`src/rtl/gpu_pkg.sv`:
```
// rtl/gpu_pkg.sv - shared pixel index, color and scan-state types for the GPU frame path
package gpu_pkg;

  localparam int PIXEL_IDX_W = 19;
  localparam int COLOR_W     = 8;

  // Pixel address/index type, shared with the blending writer
  typedef logic [PIXEL_IDX_W-1:0] pixel_idx_t;

  typedef struct packed {
    logic [COLOR_W-1:0] r;
    logic [COLOR_W-1:0] g;
    logic [COLOR_W-1:0] b;
  } rgb_t;

  // One output-buffer entry: the color plus the index it was read from
  typedef struct packed {
    rgb_t       rgb;
    pixel_idx_t idx;
  } pix_entry_t;

  localparam int ENTRY_W = $bits(pix_entry_t);

  typedef enum logic [1:0] {
    IDLE,
    SCAN,
    DRAIN
  } scan_state_t;

endpackage

```
`src/rtl/scanout_fifo.sv`:
```
// rtl/scanout_fifo.sv - synchronous output buffer of {rgb_t, index} entries
module scanout_fifo
  import gpu_pkg::*;
#(
  parameter int DEPTH = 4,
  parameter int CNT_W = $clog2(DEPTH) + 1
) (
  input  logic               clk,
  input  logic               reset,
  input  logic               push,
  input  logic [ENTRY_W-1:0] push_data,
  input  logic               pop,
  output logic [ENTRY_W-1:0] head,
  output logic [CNT_W-1:0]   count,
  output logic               empty,
  output logic               full
);

  localparam int PTR_W = $clog2(DEPTH);

  logic [ENTRY_W-1:0] mem [DEPTH];
  logic [PTR_W-1:0]   wr_ptr;
  logic [PTR_W-1:0]   rd_ptr;

  // Storage is cleared too so the head reads back as zero after reset
  always_ff @(posedge clk) begin
    if (reset) begin
      wr_ptr <= '0;
      rd_ptr <= '0;
      count  <= '0;
      for (int i = 0; i < DEPTH; i++) mem[i] <= '0;
    end else begin
      if (push) begin
        mem[wr_ptr] <= push_data;
        wr_ptr      <= wr_ptr + PTR_W'(1);
      end
      if (pop) rd_ptr <= rd_ptr + PTR_W'(1);
      case ({push, pop})
        2'b10:   count <= count + CNT_W'(1);
        2'b01:   count <= count - CNT_W'(1);
        default: count <= count;
      endcase
    end
  end

  assign head  = mem[rd_ptr];
  assign empty = (count == '0);
  assign full  = (count == CNT_W'(DEPTH));

endmodule

```
`src/rtl/frame_scanout.sv`:
```
// rtl/frame_scanout.sv - sequential frame-buffer reader streaming pixels to the display; SCANOUT_UNDERRUN_CNT_EN adds an underrun counter
module frame_scanout
  import gpu_pkg::*;
#(
  parameter int NUM_PIXELS  = 307200,
  parameter int MEM_LATENCY = 2,
  parameter int FIFO_DEPTH  = 4
) (
  input  logic        clk,
  input  logic        reset,
  input  logic        frame_ready,
  output logic        mem_read,
  output logic [18:0] mem_addr,
  input  logic [7:0]  mem_r,
  input  logic [7:0]  mem_g,
  input  logic [7:0]  mem_b,
  output logic        pix_valid,
  input  logic        pix_ready,
  output logic [7:0]  pix_r,
  output logic [7:0]  pix_g,
  output logic [7:0]  pix_b,
  output logic [18:0] pix_number,
  output logic        pix_last,
  output logic        busy,
  output logic        frame_done,
  output logic [15:0] underrun_count
);

  localparam int         CNT_W    = $clog2(FIFO_DEPTH) + 1;
  localparam pixel_idx_t LAST_IDX = pixel_idx_t'(NUM_PIXELS - 1);

  scan_state_t      state;
  scan_state_t      state_nxt;
  pixel_idx_t       addr;
  logic [MEM_LATENCY-1:0] rd_vld;
  pixel_idx_t       rd_idx [MEM_LATENCY];
  logic [CNT_W-1:0] fifo_count;
  logic             fifo_empty;
  logic             fifo_full;
  logic [7:0]       credit_used;
  logic             issue;
  logic             push;
  logic             xfer;
  pix_entry_t       push_entry;
  pix_entry_t       head;

  // Credits in use: reads still in the memory pipe plus entries already buffered
  always_comb begin
    credit_used = 8'(fifo_count);
    for (int i = 0; i < MEM_LATENCY; i++) credit_used = credit_used + 8'(rd_vld[i]);
  end

  assign issue    = (state == SCAN) && (credit_used < 8'(FIFO_DEPTH));
  assign mem_read = issue;
  assign mem_addr = addr;
  assign xfer     = pix_valid && pix_ready;
  assign busy     = (state != IDLE);

  // Next-state logic
  always_comb begin
    state_nxt = state;
    case (state)
      IDLE:    if (frame_ready) state_nxt = SCAN;
      SCAN:    if (issue && addr == LAST_IDX) state_nxt = DRAIN;
      DRAIN:   if (xfer && pix_last) state_nxt = IDLE;
      default: state_nxt = IDLE;
    endcase
  end

  // State, read address counter and end-of-frame pulse
  always_ff @(posedge clk) begin
    if (reset) begin
      state      <= IDLE;
      addr       <= '0;
      frame_done <= 1'b0;
    end else begin
      state      <= state_nxt;
      frame_done <= (state == DRAIN) && xfer && pix_last;
      if (state == IDLE && frame_ready) addr <= '0;
      else if (issue) addr <= (addr == LAST_IDX) ? '0 : addr + 1'b1;
    end
  end

  // Read-valid/index pipe matching the memory latency; reset drops in-flight returns
  always_ff @(posedge clk) begin
    if (reset) begin
      rd_vld <= '0;
      for (int i = 0; i < MEM_LATENCY; i++) rd_idx[i] <= '0;
    end else begin
      rd_vld[0] <= issue;
      rd_idx[0] <= addr;
      for (int i = 1; i < MEM_LATENCY; i++) begin
        rd_vld[i] <= rd_vld[i-1];
        rd_idx[i] <= rd_idx[i-1];
      end
    end
  end

  assign push       = rd_vld[MEM_LATENCY-1];
  assign push_entry = '{rgb: '{r: mem_r, g: mem_g, b: mem_b}, idx: rd_idx[MEM_LATENCY-1]};

  scanout_fifo #(
    .DEPTH (FIFO_DEPTH),
    .CNT_W (CNT_W)
  ) u_fifo (
    .clk       (clk),
    .reset     (reset),
    .push      (push),
    .push_data (push_entry),
    .pop       (xfer),
    .head      (head),
    .count     (fifo_count),
    .empty     (fifo_empty),
    .full      (fifo_full)
  );

  assign pix_valid  = !fifo_empty;
  assign pix_r      = head.rgb.r;
  assign pix_g      = head.rgb.g;
  assign pix_b      = head.rgb.b;
  assign pix_number = head.idx;
  assign pix_last   = pix_valid && (head.idx == LAST_IDX);

  // The credit rule must keep returning data from ever meeting a full buffer
  assert property (@(posedge clk) disable iff (reset) !(push && fifo_full));

`ifdef SCANOUT_UNDERRUN_CNT_EN
  logic [15:0] underrun_q;

  // Saturating count of cycles where the display wanted a pixel and none was ready
  always_ff @(posedge clk) begin
    if (reset) underrun_q <= '0;
    else if (state == IDLE && frame_ready) underrun_q <= '0;
    else if (state != IDLE && pix_ready && !pix_valid && underrun_q != 16'hFFFF)
      underrun_q <= underrun_q + 16'd1;
  end

  assign underrun_count = underrun_q;
`else
  assign underrun_count = '0;
`endif

endmodule

```
`config.mk`:
```
export PLATFORM = asap7
export DESIGN_NAME = frame_scanout
export DESIGN_NICKNAME = d
export VERILOG_FILES = /design/src/rtl/gpu_pkg.sv /design/src/rtl/scanout_fifo.sv /design/src/rtl/frame_scanout.sv
export SDC_FILE = /design/constraint.sdc
export NUM_CORES = 1
export LEC_CHECK = 0
export BUFFER_PORTS_ARGS = -buffer_cell BUFx2_ASAP7_75t_R
export CORE_MARGIN = 1
export CORE_UTILIZATION = 60
export CORNER = WC
export DETAILED_ROUTE_END_ITERATION = 16
export HOLD_SLACK_MARGIN = 10.0
export PLACE_DENSITY = 0.82
export SLEW_MARGIN = 30
export SYNTH_ARGS = -nofsm -noshare
export SYNTH_HDL_FRONTEND = slang
export SYNTH_SLANG_ARGS = --single-unit
```
`constraint.sdc`:
```
# times in ps, capacitances in fF
create_clock -name clk -period 680 [get_ports clk]
set_clock_uncertainty 5 [all_clocks]
set_input_delay 136 -clock clk [delete_from_list [all_inputs] [get_ports clk]]
set_output_delay 136 -clock clk [all_outputs]
set_load 0.5 [all_outputs]
```
`asap7_excerpts/config.mk`:
```
# From asap7/config.mk (excerpt)
# A value set with ?= is a default, which the design's own settings replace.
export DONT_USE_CELLS          = *x1p*_ASAP7* *xp*_ASAP7*
export DONT_USE_CELLS          += SDF* ICG*
export IO_PLACER_H             ?= M4
export IO_PLACER_V             ?= M5
export PLACE_DENSITY ?= 0.60
export MIN_ROUTING_LAYER       ?= M2
export MIN_CLK_ROUTING_LAYER   ?= M4
export MAX_ROUTING_LAYER       ?= M7
```
`asap7_excerpts/tech.lef`:
```
# From asap7/lef/asap7_tech_1x_201209.lef (excerpt)
LAYER M2
  TYPE ROUTING ;
  DIRECTION HORIZONTAL ;
  WIDTH 0.018 ;
  PITCH 0.045 0.036 ;
END M2
LAYER M3
  TYPE ROUTING ;
  DIRECTION VERTICAL ;
  PITCH 0.036 ;
  WIDTH 0.018 ;
END M3
LAYER M4
  TYPE ROUTING ;
  DIRECTION HORIZONTAL ;
  PITCH 0.048 ;
  WIDTH 0.024 ;
END M4
LAYER M5
  TYPE ROUTING ;
  DIRECTION VERTICAL ;
  PITCH 0.048 ;
  WIDTH 0.024 ;
END M5
LAYER M6
  TYPE ROUTING ;
  DIRECTION HORIZONTAL ;
  PITCH 0.064 ;
  WIDTH 0.032 ;
END M6
LAYER M7
  TYPE ROUTING ;
  DIRECTION VERTICAL ;
  PITCH 0.064 ;
  WIDTH 0.032 ;
  TYPE ROUTING ;
  DIRECTION VERTICAL ;
END M7
# From asap7/lef/asap7sc7p5t_28_R_1x_220121a.lef (excerpt)
SITE asap7sc7p5t
  CLASS CORE ;
  SIZE 0.054 BY 0.270 ;
END asap7sc7p5t
```
`asap7_excerpts/setRC.tcl`:
```
# From asap7/setRC.tcl (excerpt)
# Resistance in kohm and capacitance in fF, per um of wire. Final timing uses extracted values instead.
set_layer_rc -layer M2 -resistance 4.62311E-02 -capacitance 1.84542E-01
set_layer_rc -layer M3 -resistance 3.63251E-02 -capacitance 1.53955E-01
set_layer_rc -layer M4 -resistance 2.03083E-02 -capacitance 1.89434E-01
set_layer_rc -layer M5 -resistance 1.93005E-02 -capacitance 1.71593E-01
set_layer_rc -layer M6 -resistance 1.18619E-02 -capacitance 1.76146E-01
set_layer_rc -layer M7 -resistance 1.25311E-02 -capacitance 1.47030E-01
set_wire_rc -signal -resistance 3.23151E-02 -capacitance 1.73323E-01
set_wire_rc -clock -resistance 5.13971E-02 -capacitance 1.44549E-01
```
`asap7_excerpts/cells.lib`:
```
/* Excerpt of the cell library that the flow read, with its values unchanged. Cells: for some kinds
   of gate, the type with the most instances after synthesis (run 1). It also covers part of the
   worst setup path after layout (run 1). Some of that path's arcs have their delay table, in full.
   The other tables are samples, cut to their first index points. All files have the units and
   conditions of the first. Other cells, attributes and tables are omitted. */
/* asap7/lib/NLDM/asap7sc7p5t_INVBUF_RVT_SS_nldm_220122.lib.gz */
library (asap7sc7p5t_INVBUF_RVT_SS_nldm_211120) {
  delay_model : table_lookup;
  capacitive_load_unit (1,ff);
  leakage_power_unit : "1pW";
  time_unit : "1ps";
  voltage_unit : "1V";
  input_threshold_pct_fall : 50;
  input_threshold_pct_rise : 50;
  nom_temperature : 100;
  nom_voltage : 0.63;
  output_threshold_pct_fall : 50;
  output_threshold_pct_rise : 50;
  slew_lower_threshold_pct_fall : 10;
  slew_lower_threshold_pct_rise : 10;
  slew_upper_threshold_pct_fall : 90;
  slew_upper_threshold_pct_rise : 90;
  operating_conditions (PVT_0P63V_100C) {
    process : 1;
    temperature : 100;
    voltage : 0.63;
  }
  lu_table_template (delay_template_7x7_x1) {
    variable_1 : input_net_transition;
    variable_2 : total_output_net_capacitance;
  }
  cell (BUFx12f_ASAP7_75t_R) {
    area : 0.26244;
    pin (Y) {
      direction : output;
      function : "A";
      timing () {
        related_pin : "A";
        timing_sense : positive_unate;
        timing_type : combinational;
        cell_fall (delay_template_7x7_x1) {
          index_1 ("5, 10, 20, 40, 80, 160, 320");
          index_2 ("5.76, 11.52, 23.04, 46.08, 92.16, 184.32, 368.64");
          values ( \
            "23.6918, 27.183, 32.9669, 43.2012, 62.624, 100.929, 177.244", \
            "25.4986, 28.969, 34.8363, 45.0602, 64.4995, 102.77, 179.099", \
            "29.0593, 32.5401, 38.3437, 48.5893, 68.0338, 106.332, 182.655", \
            "35.9052, 39.4659, 45.3064, 55.5714, 74.96, 113.255, 189.539", \
            "45.8674, 49.6192, 55.7432, 66.1975, 85.6424, 123.823, 200.111", \
            "59.0847, 63.2252, 69.7302, 80.5908, 100.303, 138.447, 214.637", \
            "76.0352, 80.6907, 87.8992, 99.342, 119.361, 157.613, 233.772" \
          );
        }
      }
    }
    pin (A) {
      direction : input;
      capacitance : 2.17579;
      rise_capacitance : 2.17579;
      fall_capacitance : 2.17482;
    }
  }
  cell (BUFx2_ASAP7_75t_R) {
    area : 0.0729;
    leakage_power () {
      value : 1885.9;
    }
    pin (Y) {
      direction : output;
      function : "A";
    }
    pin (A) {
      direction : input;
      capacitance : 0.5065;
      rise_capacitance : 0.5065;
      fall_capacitance : 0.506375;
    }
  }
}
/* asap7/lib/NLDM/asap7sc7p5t_OA_RVT_SS_nldm_211120.lib.gz */
library (asap7sc7p5t_OA_RVT_SS_nldm_211120) {
  power_lut_template (power_template_7x7_x1) {
    variable_1 : input_transition_time;
    variable_2 : total_output_net_capacitance;
  }
  cell (OAI21x1_ASAP7_75t_R) {
    area : 0.11664;
    leakage_power () {
      value : 1909.21;
    }
    pin (Y) {
      direction : output;
      function : "(!A1 * !A2) + (!B)";
      internal_power () {
        related_pin : "B";
        when : "(!A1 * A2)";
        rise_power (power_template_7x7_x1) {
          index_1 ("5, 10");
          index_2 ("0.72, 1.44");
          values ( \
            "0.260313, 0.26357", \
            "0.255686, 0.258936" \
          );
        }
      }
    }
    pin (A1) {
      direction : input;
      capacitance : 1.02824;
      rise_capacitance : 1.02824;
      fall_capacitance : 1.01848;
    }
    pin (A2) {
      direction : input;
      capacitance : 0.874367;
      rise_capacitance : 0.874367;
      fall_capacitance : 0.872499;
    }
    pin (B) {
      direction : input;
      capacitance : 1.16756;
      rise_capacitance : 1.16664;
      fall_capacitance : 1.16756;
    }
  }
}
/* asap7/lib/NLDM/asap7sc7p5t_SEQ_RVT_SS_nldm_220123.lib */
library (asap7sc7p5t_SEQ_RVT_SS_nldm_220123) {
  lu_table_template (delay_template_7x7) {
    variable_1 : input_net_transition;
    variable_2 : total_output_net_capacitance;
  }
  power_lut_template (passive_power_template_7x1) {
    variable_1 : input_transition_time;
  }
  cell (DFFHQNx1_ASAP7_75t_R) {
    area : 0.2916;
    leakage_power () {
      value : 3148.24;
    }
    pin (QN) {
      direction : output;
      function : "IQN";
    }
    pin (CLK) {
      direction : input;
      capacitance : 0.446638;
      rise_capacitance : 0.446567;
      fall_capacitance : 0.446638;
      internal_power () {
        when : "(!D * !QN)";
        fall_power (passive_power_template_7x1) {
          index_1 ("5, 10");
          values ( \
            "0.451302, 0.449199" \
          );
        }
      }
    }
    pin (D) {
      direction : input;
      capacitance : 0.524726;
      rise_capacitance : 0.524726;
      fall_capacitance : 0.518657;
    }
    ff (IQN,IQNN) {
      clocked_on : "CLK";
      next_state : "!D";
    }
  }
  cell (DFFHQNx3_ASAP7_75t_R) {
    area : 0.32076;
    pin (QN) {
      direction : output;
      function : "IQN";
      timing () {
        related_pin : "CLK";
        timing_sense : non_unate;
        timing_type : rising_edge;
        cell_fall (delay_template_7x7) {
          index_1 ("5, 10, 20, 40, 80, 160, 320");
          index_2 ("1.44, 2.88, 5.76, 11.52, 23.04, 46.08, 92.16");
          values ( \
            "101.417, 109.181, 121.636, 140.162, 167.208, 211.193, 289.426", \
            "103.338, 111.086, 123.555, 142.097, 169.209, 213.121, 291.38", \
            "106.925, 114.678, 127.128, 145.661, 172.727, 216.691, 294.949", \
            "113.859, 121.628, 134.066, 152.595, 179.669, 223.633, 301.893", \
            "124.55, 132.312, 144.758, 163.283, 190.325, 234.322, 312.585", \
            "139.535, 147.334, 159.775, 178.304, 205.346, 249.353, 327.616", \
            "160.321, 168.084, 180.547, 199.075, 226.13, 270.046, 348.382" \
          );
        }
      }
    }
    pin (CLK) {
      direction : input;
      capacitance : 0.447474;
      rise_capacitance : 0.447474;
      fall_capacitance : 0.446853;
    }
    pin (D) {
      direction : input;
      capacitance : 0.52504;
      rise_capacitance : 0.52504;
      fall_capacitance : 0.518945;
    }
    ff (IQN,IQNN) {
      clocked_on : "CLK";
      next_state : "!D";
    }
  }
}
/* asap7/lib/NLDM/asap7sc7p5t_SIMPLE_RVT_SS_nldm_211120.lib.gz */
library (asap7sc7p5t_SIMPLE_RVT_SS_nldm_211120) {
  lu_table_template (delay_template_7x7_x1) {
    variable_1 : input_net_transition;
    variable_2 : total_output_net_capacitance;
  }
  cell (OR4x1_ASAP7_75t_R) {
    area : 0.10206;
    pin (Y) {
      direction : output;
      function : "(A) + (B) + (C) + (D)";
      timing () {
        related_pin : "D";
        timing_sense : positive_unate;
        timing_type : combinational;
        cell_fall (delay_template_7x7_x1) {
          index_1 ("5, 10, 20, 40, 80, 160, 320");
          index_2 ("0.72, 1.44, 2.88, 5.76, 11.52, 23.04, 46.08");
          values ( \
            "56.8821, 63.1783, 73.3117, 90.016, 119.582, 175.923, 287.422", \
            "57.9101, 64.2198, 74.318, 91.0416, 120.609, 176.954, 288.462", \
            "59.705, 66.0229, 76.118, 92.8381, 122.403, 178.752, 290.258", \
            "62.8918, 69.2171, 79.3043, 96.0238, 125.631, 181.93, 293.455", \
            "68.3739, 74.7798, 84.9038, 101.72, 131.353, 187.615, 299.114", \
            "75.2236, 81.9544, 92.5313, 109.861, 140.027, 196.596, 308.073", \
            "85.4376, 92.6479, 103.887, 121.816, 152.666, 209.758, 321.758" \
          );
        }
      }
    }
    pin (A) {
      direction : input;
      capacitance : 0.553988;
      rise_capacitance : 0.553988;
      fall_capacitance : 0.55117;
    }
    pin (B) {
      direction : input;
      capacitance : 0.50988;
      rise_capacitance : 0.503481;
      fall_capacitance : 0.50988;
    }
    pin (C) {
      direction : input;
      capacitance : 0.505853;
      rise_capacitance : 0.497947;
      fall_capacitance : 0.505853;
    }
    pin (D) {
      direction : input;
      capacitance : 0.524946;
      rise_capacitance : 0.515291;
      fall_capacitance : 0.524946;
    }
  }
}
```
[Word level (Yosys, flattened, before mapping)]
Memories as Yosys holds them, arrays and structs flattened. A register that Yosys moved wholly into a read port is not among the register bits.
Cells that the tools add are included.
Operators by class
  add/sub/neg operators: 7
  order comparisons: 1
  equality and inequality tests: 9
  bitwise operators: 2
  muxes and demuxes: 19
  reduce and logical (&&, ||, !) cells: 16
Operators by type and width (number)
  two-way mux 19 bit: 3
  two-way mux 43 bit: 1
  OR reduction 43 bit: 1
  equality test 19 bit, second input constant: 2
  adder 19 x 1 -> 19 bit, second input constant: 1
  two-way mux 2 bit: 6
  logical AND 1 bit: 8
  two-way mux 1 bit: 7
  case mux 2 bit (3 select lines): 1
  case mux 3 bit (2 select lines): 1
  adder 4 x 1 -> 5 bit: 1
  less-than comparator 5 x 3 -> 1 bit, second input constant: 1
  adder 2 x 1 -> 2 bit, second input constant: 2
  adder 3 x 1 -> 4 bit: 1
  equality test 2 x 1 -> 1 bit, second input constant: 2
  equality test 2 bit, second input constant: 2
  inequality test 2 bit, second input constant: 2
  nonzero test 2 bit: 2
  adder 3 x 1 -> 3 bit, second input constant: 1
  logical NOT 3 bit: 1
  AND reduction 3 bit: 1
  subtractor 3 x 1 -> 3 bit, second input constant: 1
  logical NOT 2 bit: 1
  inequality test 2 x 1 -> 1 bit, second input constant: 1
  other kinds (3): 4
Storage, ports and cells
  output and inout bits: 83
  bits in writable memories: 210
  logic and storage cells: 63
  input bits: 28
  bits in registers: 31
  memories kept: 2
Memory list
  u_fifo.mem: depth 4, width 43, rd ports 1, clocked after Yosys merged registers in 1, write ports 4, RTL line scanout_fifo.sv:21  | logic [ENTRY_W-1:0] mem [DEPTH];
  rd_idx: depth 2, width 19, rd ports 2, clocked after Yosys merged registers in 0, write ports 2, RTL line frame_scanout.sv:36  | pixel_idx_t rd_idx [MEM_LATENCY];

[Depth between registers and ports, before layout]
Gate-level depths: netlist (run 1).
  depth after elaboration: 7
  gate-level depth with buffers: 9

[By module]
A second synthesis (run 1) with hierarchy kept.
Second synthesis, totals
  cells, all modules: 1403
  area total of the unflattened synthesis: 181.492 µm²
Modules (own cells, without submodules)
  scanout_fifo: seq. area each 52.780 µm², times used 1, cells each 1123, area each 144.779 µm²
  frame_scanout: seq. area each 18.079 µm², times used 1, cells each 280, area each 36.712 µm²

[Worst setup path before layout (run 1)]
No wires, ideal clock.
  path type: reg-to-output
  from: reg (tool-made name)
  to: out pix_last
  path slack: 105.4 ps
  data required time: 539.0 ps
  cell stages (with the launch flop): 8
  buffers on the path: 1
  arrival time: 433.6 ps
  cells stage by stage: DFFHQNx1 -> INVx1 -> BUFx2 -> OA211x2 -> OR4x1 -> OR4x1 -> OR3x1 -> INVx1
RTL lines
  to (decl): RTL line frame_scanout.sv:23  | output logic pix_last,

[The excerpt's cells in the synthesized netlist (run 1)]
Instances and area
  DFFHQNx1: number 243, area of all instances 70.859 µm²
  BUFx2: number 130, area of all instances 9.477 µm²
  OAI21x1: number 114, area of all instances 13.297 µm²
  OR4x1: number 9, area of all instances 0.919 µm²
  types not in the excerpt (28): number 666, area of all instances 62.096 µm²
  total: number 1162, area of all instances 156.648 µm²

[Worst setup path after layout (run 1), arc by arc]
Extracted parasitics: loads include the wires, and delays are computed at the effective capacitance, not at the whole load.
Start of the path
  path type: reg-to-output
  clock arrival at the launching flip-flop: 143.2 ps
Arc by arc
  DFFHQNx3: pins CLK -> QN, transitions rise -> fall, input wire delay 0.0 ps, slew at the input 23.0 ps, fanout 4, output load 6.31 fF, cell delay 129.8 ps, arrival at the output 273.0 ps
  BUFx12f: pins A -> Y, transitions fall -> fall, input wire delay 0.4 ps, slew at the input 66.6 ps, fanout 30, output load 25.57 fF, cell delay 50.1 ps, arrival at the output 323.5 ps
  OA211x2: pins A2 -> Y, transitions fall -> fall, input wire delay 6.4 ps, slew at the input 40.1 ps, fanout 2, output load 1.13 fF, cell delay 56.9 ps, arrival at the output 386.9 ps
  OR4x1: pins D -> Y, transitions fall -> fall, input wire delay 0.1 ps, slew at the input 22.4 ps, fanout 1, output load 0.64 fF, cell delay 59.4 ps, arrival at the output 446.3 ps
  OR4x1: pins D -> Y, transitions fall -> fall, input wire delay 0.0 ps, slew at the input 21.0 ps, fanout 3, output load 2.18 fF, cell delay 71.3 ps, arrival at the output 517.6 ps
  OR3x1: pins A -> Y, transitions fall -> fall, input wire delay 0.2 ps, slew at the input 38.2 ps, fanout 1, output load 2.25 fF, cell delay 58.6 ps, arrival at the output 576.4 ps
  INVx1: pins A -> Y, transitions fall -> rise, input wire delay 0.7 ps, slew at the input 35.2 ps, fanout 1, output load 0.82 fF, cell delay 19.8 ps, arrival at the output 596.9 ps
  BUFx3: pins A -> Y, transitions rise -> rise, input wire delay 0.1 ps, slew at the input 22.5 ps, fanout 1, output load 0.82 fF, cell delay 26.4 ps, arrival at the output 623.4 ps
At the end point
  arrival time: 623.5 ps
  data required time: 539.0 ps
  path slack: -84.5 ps

==> run metrics, run 1 <==
total power between 0.6 and 0.7 mW; Final Cycle Share 112.4%; total number of vias 10.14k; Post-DP Area about 160 µm²; Most common cell on crit path OR4x1; Cells after DPL roughly 1.3k; Synth area leaders DFFHQNx1 45%, OAI21x1 8.5%, BUFx2 6.0%; Slew Viols, Final 0; H-tree depth 1; leakage ~2400 nW; Sinks on Clock Net ~240; Ports about 110; top-count cell post-synth DFFHQNx1; TNS Setup -243.0 ps; fmax between 1000 and 1500 MHz; syn_area_per_cell approximately 0.13 µm²; largest net degree at the start of global routing 82; Hold Path Cell Cnt 2; CTS root buf BUFx4; Min-Delay Path Class input port to flip-flop; routed len/inst between 2 and 2.5 µm; Mapped Area roughly 160 µm²; Starting Density between 60 and 70%; Inserted Clock Buffers 29; initial drt markers ~230; HPWL after DPL around 1900 µm; final WL about 2900 µm; hold_buf cts 0; Seq cells post-synth 243; vias per inst 7.565; Crit path required time about 540 ps; port bufs 94; sequential share of the synthesized area between 40% and 50%; Slowest Stage Delay on Critical Path between 100 and 150 ps; antenna cell count 0; worst reg-to-reg path cell count 7; first drt pass iteration count 4; CP endpoint kind output port; total gr overflow 0; Hold Vio Cnt, Final 0; first-pass GRT wire length 4608 µm; clk buf depth 3; DIE WIDTH 18.16 µm; Critical Path AT between 600 and 700 ps; all-layer global routing usage a little over a tenth; fraction of layout cells with a size suffix above 1 between 30% and 40%; Startpoint Class flip-flop; Slowest cell on crit path DFFHQNx3; Die H around 18 µm; site row count 59; RR Startpoint u_fifo.count[1]; Max transition margin between 30 and 40%; final critical-path required period 764.5 ps; status finished with violations; post-route setup slack -84.46 ps; CP Class flip-flop to output port; P&R area growth vs syn 8.739%; clock slew at reported path FFs about 23 ps; DIE AREA approximately 330 µm²; CP max FO 30; worst-skew pair later-pin latency approximately 140 ps; gpl congestion approximately 0.55; Synth top area share a little under half; MaxCap Viol Count 0; Critical Path, Cell by Cell BUFx12f > OA211x2 > OR4x1 > OR4x1 > OR3x1 > INVx1 > BUFx3; top cells by count, synth 243 x DFFHQNx1, 130 x BUFx2, 114 x OAI21x1, 102 x INVx1, 79 x AO21x1; RSZ-0062 raised after global routing true; Place WS about 35 ps; core area about 260 µm²; Top FF cell, synth DFFHQNx1; Cell Pwr Density approximately 4000 mW/mm²; post-route ant nets 0; setup violators final 6; Syn Inst Count roughly 1.2k; CTS tree done; FFs w/ async S/R, synth 0%; Post-route DRC 0; fin area between 150 and 200 µm²; top cell type by total area after synthesis DFFHQNx1; worst vdd ir ~1.8 mV; Hold Crit Start mem_r[0]; Final nets ~1.2k; failing checks negative setup slack; vias in the first global route roughly 9.3k; Netlist cell types 32; Slew @ Worst Pin ~210 ps; fin cells ~1.3k; warnings from Yosys 1
==> report_power, final <==
group	internal (mW)	switching (mW)
sequential	0.342	0.00517
clock	0.141	0.111
combinational	0.0305	0.0404
==> layer usage <==
layer	routed length, µm	track usage (%)	vias up
M7	0	0	-
M6	0	0	0
M5	83	2.270	0
M4	318	2.556	96
M3	1370	20.99	631
M2	1093	25.72	5440
M1	-	-	3977
==> cells by family after synthesis <==
| kind of cell | count (synthesis) | share of synthesized area, % |
|---|---|---|
| and+or+nand+nor | 284 | 16.23 |
| xor gates and xnor gates | 15 | 1.554 |
| buffers and inverters | 238 | 9.252 |
| DFF | 243 | 45.23 |
| AOI/OAI and AO/OA | 381 | 27.70 |
| other | 1 | 0.02792 |
==> worst paths after layout <==
| path | end | slack, ps |
|---|---|---|
| setup reg to reg | mem_addr[10] | 134 |
| hold reg to reg | rd_idx[0][36] | 57 |
| setup / recovery | pix_last | -84 |
| hold / removal | u_fifo.mem[0][35] | 29 |
==> worst max-delay path, delay by kind of cell (launching register included) <==
family	cells	cell delay [ps]
simple gates	3	189
buf+inv	3	96
flops	1	130
compound gates	1	57
==> layout make-up <==
class,count,area [µm²]
Tap cell,118,3.441
Tie cell,16,0.6998
Clock buffer,50,6.823
Timing Repair Buffer,131,12.52
Multi-Input combinational cell,680,71.34
Fill cell,1250,86.01
Sequential cell,243,70.92
Inverter,103,4.593
==> metrics by stage <==
step	util, %	hold WS, ps
final	66.45	29.46
after global routing	66.45	19.45
after CTS	66.12	26.48
after detailed placement	62.95	67.35
after global placement	62.30	66.83
after floorplan	-	66.70
==> placed cells by master (no fill, tap or decap), types with 7 or more instances in the layout <==
master and n:
OAI22x1 20, TIELOx1 16, INVx1 99, AND3x1 14, AO21x1 78, OR3x1 73, DFFHQNx1 240, OR5x1 7
AND2x2 29, NOR2x1 69, AO32x1 24, BUFx2 105, OAI21x1 114, BUFx8 26, OR2x2 19, XNOR2x2 10
OA211x2 46, BUFx3 17, BUFx4f 11, OR4x1 9, AO211x2 14, NAND2x1 58, OA21x2 77
==> state kept, by name, summed over array words and instances (netlist names), named ones only <==
signal,count
state,2
rd_vld,2
u_fifo.wr_ptr,2
rd_idx,38
mem_addr,19
u_fifo.count,3
frame_done,1
u_fifo.rd_ptr,2
u_fifo.mem,172
==> repair_timing <==
action | CTS | global route
gates resized for setup | 23 | 9
setup buffers | 4 | 0
pin swaps | 3 | 5
setup endpoints to repair | 25 | 23
gates cloned | 1 | 0
(Power assumes the default switching activity.)
==> inputs of run 2 (changes only) <==
HOLD_SLACK_MARGIN = 12.0   (was 10.0)
REMOVE_ABC_BUFFERS = 1   (was default)
==> run metrics, run 2 (synthesis results as in run 1) <==
CP Class flip-flop to output port; initial drt markers around 310; failing checks negative setup slack; first drt pass iteration count 4; Slew Viols, Final 0; Startpoint Class flip-flop; fmax around 1300 MHz; Post-route DRC 0; clk buf depth 3; total gr overflow 0; post-route ant nets 0; CP endpoint kind output port; Final Cycle Share 110.6%; port bufs 94; FILL cells about 1.3k; Fin Hold WS roughly 29 ps; Place WS roughly 35 ps; Critical Path AT a little over 600 ps; vias in the first global route approximately 9.3k; routed wl M3 1363 µm; Hold Vio Cnt, Final 0; gpl congestion roughly 0.54; post-route setup slack -72.30 ps; all-layer global routing usage roughly a tenth; H-tree depth 1; Max transition margin between 30% and 40%; Final nets between 1k and 1.5k; setup violators final 1; CP max FO 29; Starting Density 61.11%; final WL 2814 µm; Min-Delay Path Class input port to flip-flop; fin area about 170 µm²; most common cell after layout, fill and taps aside DFFHQNx1; Inserted Clock Buffers 28; final critical-path required period between 700 and 800 ps; leakage approximately 2400 nW; multi-input logic area about 71 µm²; worst vdd ir roughly 2.6 mV; status finished with violations; Slew @ Worst Pin about 210 ps; number of flip-flops in the largest register around 170; DIE AREA approximately 330 µm²; Cells after DPL about 1.3k; fin cells approximately 1.3k; CTS tree done; wl on M2 around 1100 µm; vias per inst about 7.5; CTS root buf BUFx4; commonest non-fill, non-tap cells in the layout 240 x DFFHQNx1, 114 x OAI21x1, 108 x BUFx2; Reg area between 70 and 80 µm²; Most flops, register u_fifo.mem; MaxCap Viol Count 0; RSZ-0062 raised after global routing true; total number of vias between 10k and 15k; largest net degree at the start of global routing between 60 and 70; Cell Pwr Density around 4100 mW/mm²; Ports 111; Die H ~18 µm; clock slew at reported path FFs between 20 and 25 ps; fraction of layout cells with a size suffix above 1 between 30% and 40%; HPWL after DPL approximately 1800 µm; Sinks on Clock Net 243; first-pass GRT wire length 4499 µm; hold_buf cts 0; DIE WIDTH 18.16 µm; Crit path required time roughly 540 ps; core area around 260 µm²; worst-skew pair later-pin latency 145 ps; Post-DP Area 160.6 µm²; routed len/inst 2.106 µm; antenna cell count 0; M4 WL 315 µm; TNS Setup -72.30 ps; site row count 59; P&R area growth vs syn 8.116%
run 2: changes by cell type in the layout (fill, tap and decap cells not counted), moves of 2 or more:
| cell | change |
|---|---|
| BUFx10 | +3 |
| BUFx12 | +2 |
| BUFx12f | -3 |
| BUFx16f | -4 |
| BUFx2 | +3 |
| BUFx3 | -8 |
run 2: critical path: stages (launching register included):
cell,delay [ps]
DFFHQNx3,129
BUFx12f,50
OA211x2,55
OR4x1,59
OR4x1,72
OR3x1,49
INVx1,20
BUFx3,28
run 2: final cells by class:
cell class / count / area share, %
Multi-Input combinational cell: 680 / 42.08
Clock inverter: 1 / 0.04304
Tap cell: 118 / 2.032
Clock buffer: 48 / 4.442
Sequential cell: 243 / 41.87
Inverter: 103 / 2.720
Timing Repair Buffer: 127 / 6.396
Tie cell: 16 / 0.4132
run 2: per-layer routing:
layer | global-route usage (%) | up-vias | share of wire, %
M1 | - | 3966 | -
M2 | 24.73 | 5395 | 38
M3 | 20.65 | 591 | 48
M4 | 2.784 | 83 | 11
M5 | 1.762 | 0 | 2.5
M6 | 0 | 0 | 0
M7 | 0 | - | 0
run 2: power by group:
part / internal, mW / total (mW) / switching, mW
clock: 0.162 / 0.275 / 0.113
sequential: 0.341 / 0.347 / 0.00515
combinational: 0.0289 / 0.0697 / 0.0391
run 2: stage by stage:
step	power (mW)	utilization, %
after floorplan	0.4067	-
after global placement	0.4249	62.29
after detailed placement	0.4257	62.66
after CTS	0.6928	65.89
after global routing	0.7092	66.07
final	0.6922	66.07
run 2: repair_timing:
item	CTS	global route
setup endpoints to repair	29	13
pin swaps	2	3
endpoints found under the hold margin	0	0
gates cloned	0	0
gates resized for setup	12	3
setup buffers	3	0
run 2: worst paths after layout:
kind / from / endpoint / slack, ps / cells after the start
worst max-delay path: flip-flop / pix_last / -72 / 7
worst min-delay path: mem_g[4] / u_fifo.mem[2][31] / 29 / 2
worst max register to register: mem_addr[3] / mem_addr[15] / 125 / 6
worst min register to register: rd_idx[0][18] / rd_idx[0][37] / 62 / 1
==> inputs of run 3 (changes only) <==
PLACE_DENSITY = 0.8   (was 0.82)
clock period = 767 ps   (was 680 ps; I/O delays follow)
==> run metrics, run 3 (synthesis results as in run 1) <==
FILL cells approximately 1.3k; Slew Viols, Final 0; most common cell after layout, fill and taps aside DFFHQNx1; fin area approximately 170 µm²; CP bufs+invs 3; routed wl M3 1358 µm; fmax approximately 1300 MHz; Critical Path AT 624 ps; site row count approximately 60; CTS tree done; worst-skew pair later-pin latency 143 ps; failing checks negative setup slack; M4 WL approximately 330 µm; initial drt markers around 250; post-route ant nets 0; Most common cell on crit path OR4x1; commonest non-fill, non-tap cells in the layout 241 x DFFHQNx1, 114 x OAI21x1, 112 x BUFx2; DIE WIDTH around 18 µm; fraction of layout cells with a size suffix above 1 a little under a third; Startpoint Class flip-flop; P&R area growth vs syn 7.585%; Die H between 15 and 20 µm; vias per inst 7.481; Hold Vio Cnt, Final 0; Starting Density between 60% and 70%; Post-route DRC 0; Place WS between 80 and 90 ps; Most flops, register u_fifo.mem; vias in the first global route between 9k and 10k; final critical-path required period 782.8 ps; routed len/inst approximately 2.1 µm; port bufs between 90 and 100; final WL 2803 µm; clk buf depth 3; Final Cycle Share 102.1%; H-tree depth 1; post-route setup slack -15.79 ps; first-pass GRT wire length between 4000 and 5000 µm; CP Class flip-flop to output port; MaxCap Viol Count 0; DIE AREA around 330 µm²; total number of vias about 10k; number of flip-flops in the largest register about 170; Slowest Stage Delay on Critical Path ~140 ps; Reg area slightly above 70 µm²; Sinks on Clock Net between 200 and 250; worst vdd ir 1.572 mV; status finished with violations; Slew @ Worst Pin roughly 210 ps; Ports 111; first drt pass iteration count 4; Inserted Clock Buffers 29; HPWL after DPL 1801 µm; largest net degree at the start of global routing 55; total gr overflow 0; antenna cell count 0; gpl congestion 0.5804; Max transition margin roughly a third; Critical Path, Cell by Cell BUFx16f > OA211x2 > OR4x1 > OR4x1 > OR3x1 > INVx1 > BUFx2; Crit path required time just over 600 ps; Post-DP Area between 150 and 200 µm²; CP top delay family simple AND/OR/NAND/NOR gates; core area roughly 260 µm²; TNS Setup -15.79 ps; Min-Delay Path Class input port to flip-flop; total power between 0.6 and 0.7 mW; RSZ-0062 raised after global routing true; wl on M2 1047 µm; CP endpoint kind output port; setup violators final 1; clock slew at reported path FFs approximately 24 ps; leakage approximately 2400 nW; multi-input logic area about 70 µm²; CTS root buf BUFx4; all-layer global routing usage roughly a tenth; Slowest cell on crit path DFFHQNx3; CP max FO 22; Final nets approximately 1.2k; Cell Pwr Density 3598 mW/mm²
==> run 3: changes by cell type in the layout (fill, tap and decap cells not counted), moves of 2 or more <==
cell,before,now
BUFx2,108,112
BUFx12,2,0
BUFx12f,2,0
BUFx3,9,5
==> run 3: repair_timing <==
action                     in CTS  in global routing
setup buffers                   2                  1
resized for setup               8                  2
pin swaps                       1                  1
hold buffers                    0                  0
setup endpoints to repair      15                  1
gates cloned                    0                  1
==> run 3: worst paths after layout <==
kind,start,endpoint,slack [ps],depth (start not counted)
setup / recovery,flip-flop,pix_last,-16,7
hold / removal,mem_g[5],u_fifo.mem[2][32],47,2
setup reg to reg,rd_vld[1],mem_addr[10],179,7
hold reg to reg,rd_idx[0][1],rd_idx[0][20],58,1
==> run 3: final cells by class <==
type | instances | share of cell area (%)
Multi-Input combinational cell | 680 | 42.29
Sequential cell | 243 | 42.07
Timing Repair Buffer | 123 | 6.099
Clock buffer | 50 | 4.308
Inverter | 103 | 2.717
Tap cell | 118 | 2.042
Tie cell | 16 | 0.4153
Clock inverter | 1 | 0.06056
==> run 3: power by group <==
group          internal [mW]  switching [mW]
clock network          0.136           0.101
registers              0.303         0.00470
logic                 0.0251          0.0346
total                  0.464           0.140
==> run 3: worst register-to-register path: cells and delay by family (launching register included) <==
family,cells,stage delay [ps]
xor gates and xnor gates,1,49
and+or+nand+nor,4,258
AOI/OAI and AO/OA,1,40
DFF,1,151
buffers and inverters,1,59
==> run 3: per-stage QoR <==
stage	hold slack (ps)	cells	util [%]
after global placement	66.86	1273	62.22
after global routing	35.68	1334	65.74
after CTS	43.34	1332	65.61
final	46.56	1334	65.74
after detailed placement	66.78	1279	62.55
after floorplan	65.20	1042	-
==> run 3: metal layers <==
layer / share of wire (%) / global-route usage [%]
M2: 37 / 23.60
M7: 0 / 0
M4: 12 / 3.084
M5: 2.5 / 1.824
M3: 48 / 20.88
M6: 0 / 0
